`src/rtl/tag_read_issuer_if.sv`:
```
// Host request, AXI AR and metadata-FIFO signals of the DRAM-cache tag read front end.
// slave is the issuer's view; master is the view of whatever drives it.
interface tag_read_issuer_if #(
   parameter int ID_WIDTH   = 4,
   parameter int FIFO_DEPTH = 8
);
   localparam int CW = $clog2(FIFO_DEPTH) + 1;

   // Handshakes: a transfer happens on a rising edge where valid && ready (req_*, ar*);
   // once valid is high it and its payload hold until ready; valid never waits on ready.
   logic                req_valid_i;
   logic                req_ready_o;
   logic [63:0]         req_addr_i;
   logic                req_write_i;
   logic [15:0]         req_id_i;
   logic [ID_WIDTH-1:0] arid_o;
   logic [63:0]         araddr_o;
   logic [7:0]          arlen_o;
   logic [2:0]          arsize_o;
   logic [1:0]          arburst_o;
   logic                arvalid_o;
   logic                arready_i;
   logic [80:0]         fifo_data_o;
   logic                fifo_valid_o;
   logic                fifo_pop_i;
   logic [CW-1:0]       fifo_count_o;
   logic                dbg_state_o;

   modport slave (
      input  req_valid_i, req_addr_i, req_write_i, req_id_i, arready_i, fifo_pop_i,
      output req_ready_o, arid_o, araddr_o, arlen_o, arsize_o, arburst_o, arvalid_o,
             fifo_data_o, fifo_valid_o, fifo_count_o, dbg_state_o
   );

   modport master (
      output req_valid_i, req_addr_i, req_write_i, req_id_i, arready_i, fifo_pop_i,
      input  req_ready_o, arid_o, araddr_o, arlen_o, arsize_o, arburst_o, arvalid_o,
             fifo_data_o, fifo_valid_o, fifo_count_o, dbg_state_o
   );
endinterface

```
`src/rtl/tag_read_issuer.sv`:
```
// Turns each host access into one AXI AR line fetch and queues its 81-bit metadata
// in an in-order FIFO, so AR order and FIFO order always match.
module tag_read_issuer #(
   parameter int ID_WIDTH   = 4,
   parameter int SET_BITS   = 20,
   parameter int BURST_LEN  = 2,
   parameter int FIFO_DEPTH = 8
) (
   input  logic                clk,
   input  logic                rst,
   tag_read_issuer_if.slave    bus
);
   localparam int AW = $clog2(FIFO_DEPTH);
   localparam int CW = AW + 1;

   typedef enum logic {S_IDLE, S_ISSUE} state_t;

   state_t              r_state;
   state_t              w_next_state;
   logic [ID_WIDTH-1:0] r_arid;
   logic [63:0]         r_araddr;
   logic [80:0]         r_entry;
   logic [80:0]         r_mem [FIFO_DEPTH];
   logic [AW:0]         r_wptr;
   logic [AW:0]         r_rptr;
   logic [CW-1:0]       r_count;

   logic w_not_full;
   logic w_room_b2b;
   logic w_ar_hs;
   logic w_ready;
   logic w_accept;
   logic w_push;
   logic w_pop;

   // Ready ignores same-cycle pops; back-to-back acceptance needs room for the AR
   // being retired now plus the new one.
   always_comb begin
      w_not_full = (r_count < CW'(FIFO_DEPTH));
      w_room_b2b = (r_count < CW'(FIFO_DEPTH - 1));
      w_ar_hs    = (r_state == S_ISSUE) && bus.arready_i;
      w_ready    = !rst && (((r_state == S_IDLE) && w_not_full) || (w_ar_hs && w_room_b2b));
      w_accept   = bus.req_valid_i && w_ready;
      w_push     = w_ar_hs;
      w_pop      = bus.fifo_pop_i && (r_count != '0);
   end

   always_comb begin
      w_next_state = r_state;
      case (r_state)
         S_IDLE:  if (w_accept) w_next_state = S_ISSUE;
         S_ISSUE: if (w_ar_hs && !w_accept) w_next_state = S_IDLE;
         default: w_next_state = S_IDLE;
      endcase
   end

   always_ff @(posedge clk or posedge rst) begin
      if (rst) begin
         r_state  <= S_IDLE;
         r_arid   <= '0;
         r_araddr <= '0;
         r_entry  <= '0;
         r_wptr   <= '0;
         r_rptr   <= '0;
         r_count  <= '0;
      end else begin
         r_state <= w_next_state;
         if (w_accept) begin
            r_araddr <= {{(64 - SET_BITS - 6){1'b0}}, bus.req_addr_i[SET_BITS+5:6], 6'b0};
            r_entry  <= {bus.req_write_i, bus.req_id_i, bus.req_addr_i};
         end
         if (w_ar_hs) r_arid <= r_arid + ID_WIDTH'(1);
         if (w_push)  r_wptr <= r_wptr + (AW+1)'(1);
         if (w_pop)   r_rptr <= r_rptr + (AW+1)'(1);
         case ({w_push, w_pop})
            2'b10:   r_count <= r_count + CW'(1);
            2'b01:   r_count <= r_count - CW'(1);
            default: r_count <= r_count;
         endcase
      end
   end

   // Storage needs no reset; the empty check below masks stale contents.
   always_ff @(posedge clk) begin
      if (w_push) r_mem[r_wptr[AW-1:0]] <= r_entry;
   end

   assign bus.req_ready_o  = w_ready;
   assign bus.arvalid_o    = (r_state == S_ISSUE);
   assign bus.arid_o       = r_arid;
   assign bus.araddr_o     = r_araddr;
   assign bus.arlen_o      = 8'(BURST_LEN - 1);
   assign bus.arsize_o     = 3'd6;
   assign bus.arburst_o    = 2'b01;
   assign bus.fifo_valid_o = (r_count != '0);
   assign bus.fifo_data_o  = (r_count != '0) ? r_mem[r_rptr[AW-1:0]] : '0;
   assign bus.fifo_count_o = r_count;
   assign bus.dbg_state_o  = (r_state == S_ISSUE);

   a_no_push_when_full: assert property (@(posedge clk) disable iff (rst) !(w_push && !w_not_full));
endmodule

```
`src/flat_wrapper.sv`:
```
// flat-port wrapper written by rule: the top's interface ports become plain ports
module tag_read_issuer_flat 
#(
   parameter int ID_WIDTH   = 4,
   parameter int SET_BITS   = 20,
   parameter int BURST_LEN  = 2,
   parameter int FIFO_DEPTH = 8
)
  (clk, rst, bus_req_valid_i, bus_req_addr_i, bus_req_write_i, bus_req_id_i, bus_arready_i, bus_fifo_pop_i, bus_req_ready_o, bus_arid_o, bus_araddr_o, bus_arlen_o, bus_arsize_o, bus_arburst_o, bus_arvalid_o, bus_fifo_data_o, bus_fifo_valid_o, bus_fifo_count_o, bus_dbg_state_o);
  tag_read_issuer_if #(.ID_WIDTH(ID_WIDTH), .FIFO_DEPTH(FIFO_DEPTH)) bus_i ();
  input  logic clk;
  input  logic rst;
  input wire logic [$bits(bus_i.req_valid_i)-1:0] bus_req_valid_i;
  input wire logic [$bits(bus_i.req_addr_i)-1:0] bus_req_addr_i;
  input wire logic [$bits(bus_i.req_write_i)-1:0] bus_req_write_i;
  input wire logic [$bits(bus_i.req_id_i)-1:0] bus_req_id_i;
  input wire logic [$bits(bus_i.arready_i)-1:0] bus_arready_i;
  input wire logic [$bits(bus_i.fifo_pop_i)-1:0] bus_fifo_pop_i;
  output wire logic [$bits(bus_i.req_ready_o)-1:0] bus_req_ready_o;
  output wire logic [$bits(bus_i.arid_o)-1:0] bus_arid_o;
  output wire logic [$bits(bus_i.araddr_o)-1:0] bus_araddr_o;
  output wire logic [$bits(bus_i.arlen_o)-1:0] bus_arlen_o;
  output wire logic [$bits(bus_i.arsize_o)-1:0] bus_arsize_o;
  output wire logic [$bits(bus_i.arburst_o)-1:0] bus_arburst_o;
  output wire logic [$bits(bus_i.arvalid_o)-1:0] bus_arvalid_o;
  output wire logic [$bits(bus_i.fifo_data_o)-1:0] bus_fifo_data_o;
  output wire logic [$bits(bus_i.fifo_valid_o)-1:0] bus_fifo_valid_o;
  output wire logic [$bits(bus_i.fifo_count_o)-1:0] bus_fifo_count_o;
  output wire logic [$bits(bus_i.dbg_state_o)-1:0] bus_dbg_state_o;
  assign bus_i.req_valid_i = bus_req_valid_i;
  assign bus_i.req_addr_i = bus_req_addr_i;
  assign bus_i.req_write_i = bus_req_write_i;
  assign bus_i.req_id_i = bus_req_id_i;
  assign bus_i.arready_i = bus_arready_i;
  assign bus_i.fifo_pop_i = bus_fifo_pop_i;
  assign bus_req_ready_o = bus_i.req_ready_o;
  assign bus_arid_o = bus_i.arid_o;
  assign bus_araddr_o = bus_i.araddr_o;
  assign bus_arlen_o = bus_i.arlen_o;
  assign bus_arsize_o = bus_i.arsize_o;
  assign bus_arburst_o = bus_i.arburst_o;
  assign bus_arvalid_o = bus_i.arvalid_o;
  assign bus_fifo_data_o = bus_i.fifo_data_o;
  assign bus_fifo_valid_o = bus_i.fifo_valid_o;
  assign bus_fifo_count_o = bus_i.fifo_count_o;
  assign bus_dbg_state_o = bus_i.dbg_state_o;
  tag_read_issuer #(.ID_WIDTH(ID_WIDTH), .SET_BITS(SET_BITS), .BURST_LEN(BURST_LEN), .FIFO_DEPTH(FIFO_DEPTH)) u_core (.clk(clk), .rst(rst), .bus(bus_i));
endmodule
```
`config.mk`:
```
export PLATFORM = asap7
export DESIGN_NAME = tag_read_issuer_flat
export DESIGN_NICKNAME = d
export VERILOG_FILES = /design/src/rtl/tag_read_issuer_if.sv /design/src/rtl/tag_read_issuer.sv /design/src/flat_wrapper.sv
export SDC_FILE = /design/constraint.sdc
export NUM_CORES = 1
export LEC_CHECK = 0
export BUFFER_PORTS_ARGS = -buffer_cell BUFx2_ASAP7_75t_R
export CAP_MARGIN = 20
export CORE_ASPECT_RATIO = 0.9
export CORE_MARGIN = 1
export CORE_UTILIZATION = 52
export CORNER = TC
export CTS_BUF_LIST = BUFx2_ASAP7_75t_R BUFx4_ASAP7_75t_R BUFx8_ASAP7_75t_R
export CTS_CLUSTER_SIZE = 10
export DETAILED_ROUTE_END_ITERATION = 10
export PLACE_DENSITY = 0.84
export SETUP_SLACK_MARGIN = 10.0
export SLEW_MARGIN = 20
export SYNTH_ARGS = -nofsm -noshare
export SYNTH_HDL_FRONTEND = slang
export SYNTH_SLANG_ARGS = --single-unit
```
`constraint.sdc`:
```
# times in ps, capacitances in fF
create_clock -name clk -period 1100 [get_ports clk]
set_input_delay 110 -clock clk [delete_from_list [all_inputs] [get_ports clk]]
set_output_delay 110 -clock clk [all_outputs]
set_load 0.5 [all_outputs]
```
; Yosys cells after proc, flatten, opt, wreduce, memory -nomap -nowiden
; Memory sizes are Yosys's and may differ from the RTL's.
; Cells that the tools add are included.
[classes]
order_cmp = 2
mux = 7
add_sub_neg = 5
n_reduce_logical = 12
n_eq_ne = 2
bitwise_logic = 1
[op_table]
columns = op, count
row1 = 2-to-1 mux 81 bit, 1
row2 = "adder 4 x 1 -> 4 bit, second input constant", 4
row3 = case mux 4 bit (2 select lines), 1
row4 = logical AND 1 bit, 7
row5 = "less-than comparator 4 x 3 -> 1 bit, second input constant", 1
row6 = "less-than comparator 4 bit, second input constant", 1
row7 = 2-to-1 mux 1 bit, 4
row8 = nonzero test 4 bit, 1
row9 = "subtractor 4 x 1 -> 4 bit, second input constant", 1
row10 = "equality test 2 x 1 -> 1 bit, second input constant", 1
row11 = "equality test 2 bit, second input constant", 1
row12 = zero test 1 bit, 2
row13 = case mux 1 bit (2 select lines), 1
row14 = nonzero test 2 bit, 1
row15 = logical OR 1 bit, 1
row16 = inverter 1 bit, 1
[word_totals]
ff_bits = 118
mem_bits_rw = 648
memories = 1
out_inout_bits = 170
inputBits = 86
wordCells = 37
[memory_table]
columns = name, words, width, rd, rd_ports_with_merged_regs, wr, line
row1 = u_core.r_mem, 8, 81, 1, 0, 1, tag_read_issuer.sv:23  ; logic [80:0] r_mem [FIFO_DEPTH];

; Depth between registers and ports, before layout
[depth]
ltp_word = 9
ltp_mapped = 8
depth_no_buf = 7

; Least setup slack after synthesis
; Ideal clock, no wire load.
[synth_timing]
path_kind = input to output
from = in rst
to = out bus_req_ready_o
slack_ps = 478.1
t_required_ps = 990.0
path_stages = 2
t_arrival_ps = 511.9
n_path_buf = 0
path_cell_list = INVx1 > AND4x2
[synth_between]
elab_chain_len = 2
[synth_lines]
columns = item, line
row1 = start: declaration, flat_wrapper.sv:12  ; input logic rst;
row2 = zero test 1 bit, tag_read_issuer.sv:42  ; w_ready = !rst && (((r_state == S_IDLE) && w_not_full) || (w_ar_hs && w_room_b2b));
row3 = logical AND 1 bit, tag_read_issuer.sv:42
row4 = end: declaration, flat_wrapper.sv:19  ; output wire logic [$bits(bus_i.req_ready_o)-1:0] bus_req_ready_o;
; Every way passes these cells.

; Worst setup path after layout
[layout_timing]
from = reg u_core.r_rptr[0]
to = out bus_fifo_data_o[22]
[layout_between]
elab_chain_len = 2
[layout_lines]
columns = item, line
row1 = start: declaration, tag_read_issuer.sv:25  ; logic [AW:0] r_rptr;
row2 = start signal: assignment, tag_read_issuer.sv:74  ; if (w_pop) r_rptr <= r_rptr + (AW+1)'(1);
row3 = memory (8 x 81 bit), n/a
row4 = 2-to-1 mux 81 bit, tag_read_issuer.sv:96  ; assign bus.fifo_data_o = (r_count != '0) ? r_mem[r_rptr[AW-1:0]] : '0;
row5 = end: declaration, flat_wrapper.sv:26  ; output wire logic [$bits(bus_i.fifo_data_o)-1:0] bus_fifo_data_o;
; Every way passes these cells.

==> results.tsv <==
stage	metric	value	unit
worst_setup_path	critPathKind	flip-flop to output port	
timing	max_clock_freq	1310	MHz
floorplanning	num_rows	108	
power	switchingPower	1.36	mW
timing	rsz0062_at_grt	false	
finish	area_growth	5.39	%
routing	first_iter_violations	726	
global_routing	grt_remaining_overflow	0	
synthesis	postSynthAreaPerCell	0.134	um2
synthesis	yosys-top-cells-area	DFFHQNx1, OA21x2, NAND2x1	
clocking	post_cts_resize_count	0	
worst_setup_path	r2r_cells	5	
routing	drt-pass1-iter-count	4	
placed_design	port_buffers	198	
routing	wirelength	11100	um
global_routing	m4_usage	0.0292	
worst_setup_path	slowest_delay	100	ps
worst_setup_path	cp.buffers_inverters	4	
worst_setup_path	critPathTopFamily	buffers and inverters	
clocking	path_clk_slew	16	ps
worst_setup_path	crit_fanout	165	
floorplanning	core_area	951	um2
flow_run	max-cap-violations	0	
worst_setup_path	cp_data_arrival_time	654	ps
routing	drt-vias-per-instance	8.01	
floorplanning	io_pins	256	
power	p_leak	452	nW
routing	drc	0	
routing	ant_nets	0	
finish	antenna_cells	0	
global_routing	grt_max_degree	166	
routing	vias	33300	
power	p_int	2.79	mW
timing	worst_pin_slew	280	ps
synthesis	syn_inst	3717	
timing	fin_crit	764	ps
floorplanning	dieArea	1090	um2
power	power_density	7880	nW/um2
global_routing	m2_usage	0.297	
timing	skew	7.38	ps
finish	drive_gt1_frac	0.422	
synthesis	ys_ff_latch	744	
synthesis	synth.largest_area_cell	DFFHQNx1	
clocking	htree_levels	3	
floorplanning	die_h	31.4	um
placed_design	dpl_cell_area	504	um2
clocking	ctsHoldBuffers	0	
floorplanning	start_util	0.525	
timing	setup_viol	0	
clocking	cts_buffer_depth	3	
synthesis	syn_area	500	um2
timing	hold_viol_final	0	
timing	fin_setup_tns	0	ps
power	ir_worst_vdd	0.00364	V
status	status	completed	
synthesis	yosysSeqAreaShare	0.451	
timing	drv_slew	0	
synthesis	ys_warn_count	1	
worst_setup_path	critPathCaptureType	output port	
worst_hold_path	hold_path.class	input port to async pin	
finish	nNetsFinal	3906	
floorplanning	die_w	34.7	um
worst_setup_path	r2r_start	u_core.bus.arvalid_o$_DFF_PP0_	
global_routing	gr-usage-m3	0.235	
power	swShare	0.328	
worst_setup_path	cp.required	990	ps
worst_setup_path	crit_path_cell_trace	BUFx6f, INVx4, BUFx10, AO21x1, AOI22x1, OA211x2, BUFx2	
worst_setup_path	crit_path_start_kind	flip-flop	
worst_setup_path	r2r_slack	615	ps
finish	final_util	0.554	
global_routing	grtUsageTotal	0.119	
clocking	cts_tree	built	
placed_design	finalWeightedCongestion	0.540	
timing	fin_crit_sh	0.695	
global_routing	grt.busiest_layer	M2	
global_routing	grt_first_pass_wirelength	16600	um
synthesis	ys_types	34	
power	clkPwrFrac	0.154	
clocking	clk_latency	96	ps
worst_setup_path	cp_slowest_cell	INVx4	
clocking	root_buffer	BUFx8	
clocking	postCtsSetupBuffers	0	
timing	slew_headroom	0.124	
placed_design	hpwlAfterDp	6060	um
global_routing	grt_pass1_vias	29300	
routing	avgRoutedWirePerCell	2.66	um
power	pwr-share-seq	0.396	
worst_setup_path	regToRegEndpoint	u_core.r_entry[21]$_DFFE_PP0P_	
clocking	cts_sinks	744	
power	combPwrFrac	0.449	
clocking	cts-buffers-inserted	89	
finish	stdcell_area	527	um2
synthesis	yosysTopAreaCellShare	0.378	
## registers in the layout (all words and copies together), names as in the netlist
name                     flops
u_core.bus.arid_o            4
u_core.bus.arvalid_o         1
u_core.bus.fifo_count_o      4
u_core.r_entry              81
u_core.r_mem               648
u_core.r_rptr                3
u_core.r_wptr                3
## worst max-delay path by stage
| stage | slack [ps] | from | endpoint | cells after the start |
|---|---|---|---|---|
| global placement | 500 | u_core.r_rptr[0]$_DFFE_PP0P_ | bus_fifo_data_o[77] | 7 |
| global route | 336 | u_core.r_rptr[0]$_DFFE_PP0P_ | bus_fifo_data_o[1] | 7 |
| floorplan | 478 | rst | bus_req_ready_o | 2 |
| detailed placement | 495 | u_core.r_rptr[0]$_DFFE_PP0P_ | bus_fifo_data_o[77] | 7 |
| finish | 336 | u_core.r_rptr[0]$_DFFE_PP0P_ | bus_fifo_data_o[22] | 7 |
| CTS | 391 | u_core.r_rptr[0]$_DFFE_PP0P_ | bus_fifo_data_o[77] | 7 |
## per-layer routing
layer,share of wire,routed length (um)
M7,0,0
M6,0,0
M5,0.026,284
M4,0.12,1370
M3,0.47,5220
M2,0.38,4190
## cells by family (layout without fill, tap and decap cells)
| logic type | Yosys count | in the layout | share of synthesized area |
|---|---|---|---|
| adders and majority gates | 1 | 1 | 0.000408 |
| other | 2 | 153 | 0.000175 |
| buffers and inverters | 557 | 576 | 0.0755 |
| AOI/OAI and AO/OA | 1387 | 1387 | 0.291 |
| DFF | 744 | 744 | 0.451 |
| xor gates and xnor gates | 11 | 11 | 0.00353 |
| and+or+nand+nor | 1015 | 1015 | 0.179 |
## layout make-up
cell class                      instances  area [um2]
Clock buffer                          151        21.3
Clock inverter                          8       0.642
Fill cell                            4784         424
Inverter                              181        8.03
Multi-Input combinational cell       2414         237
Sequential cell                       744         225
Tap cell                              271        7.90
Tie cell                              153        6.69
Timing Repair Buffer                  236        20.1
## Yosys cell counts
master and n:
OR2x2 85, BUFx6f 2, BUFx3 117, INVx1 180, AND2x2 328, AOI22x1 82, AOI211x1 1, AND5x2 1
TIEHIx1 1, NAND2x1 572, TIELOx1 1, OA211x2 162, AND4x2 1, AO221x1 1, AND5x1 1, NAND2x2 1
AO21x1 326, FAx1 1, XNOR2x2 11, OR3x1 6, AND3x1 2, OR5x1 1, BUFx4f 11, AND4x1 3
BUFx2 245, OR4x1 9, AOI21x1 81, BUFx5 1, INVx3 1, DFFASRHQNx1 96, NOR2x1 5, OA21x2 652
OAI21x1 82, DFFHQNx1 648
## cell usage in the layout (no fill, tap or decap), types with 3 or more instances in the layout
| cell type | count |
|---|---|
| OAI21x1 | 82 |
| AND2x2 | 328 |
| OA21x2 | 652 |
| BUFx6f | 17 |
| DFFHQNx1 | 648 |
| OA211x2 | 162 |
| NOR2x1 | 5 |
| INVx3 | 5 |
| AOI22x1 | 82 |
| BUFx2 | 248 |
| BUFx10 | 3 |
| INVx1 | 177 |
| DFFASRHQNx1 | 96 |
| AOI21x1 | 81 |
| OR2x2 | 85 |
| TIEHIx1 | 100 |
| AND4x1 | 3 |
| TIELOx1 | 53 |
| BUFx3 | 15 |
| INVx4 | 4 |
| AO21x1 | 326 |
| XNOR2x2 | 11 |
| BUFx8 | 101 |
| OR4x1 | 9 |
| OR3x1 | 6 |
| BUFx24 | 3 |
| NAND2x1 | 572 |
## through the flow
step	total power [mW]	setup WS, ps	std cells	hold slack, ps
after detailed placement	3.52	495	3998	52.0
after global routing	4.28	336	4158	23.8
after floorplan	3.22	478	3868	50.4
after CTS	4.15	391	4157	25.8
after global placement	3.50	500	3996	51.5
final	4.15	336	4158	29.4
## power groups by stage
stage	clock network, mW	logic (mW)	registers [mW]
6_report	0.640	1.86	1.64
4_1_cts	0.642	1.86	1.64
3_3_place_gp	0	1.83	1.67
5_1_grt	0.669	1.95	1.66
3_5_place_dp	0	1.85	1.67
2_1_floorplan	0	1.58	1.64
No activity file was read; power rests on OpenSTA's default activity.
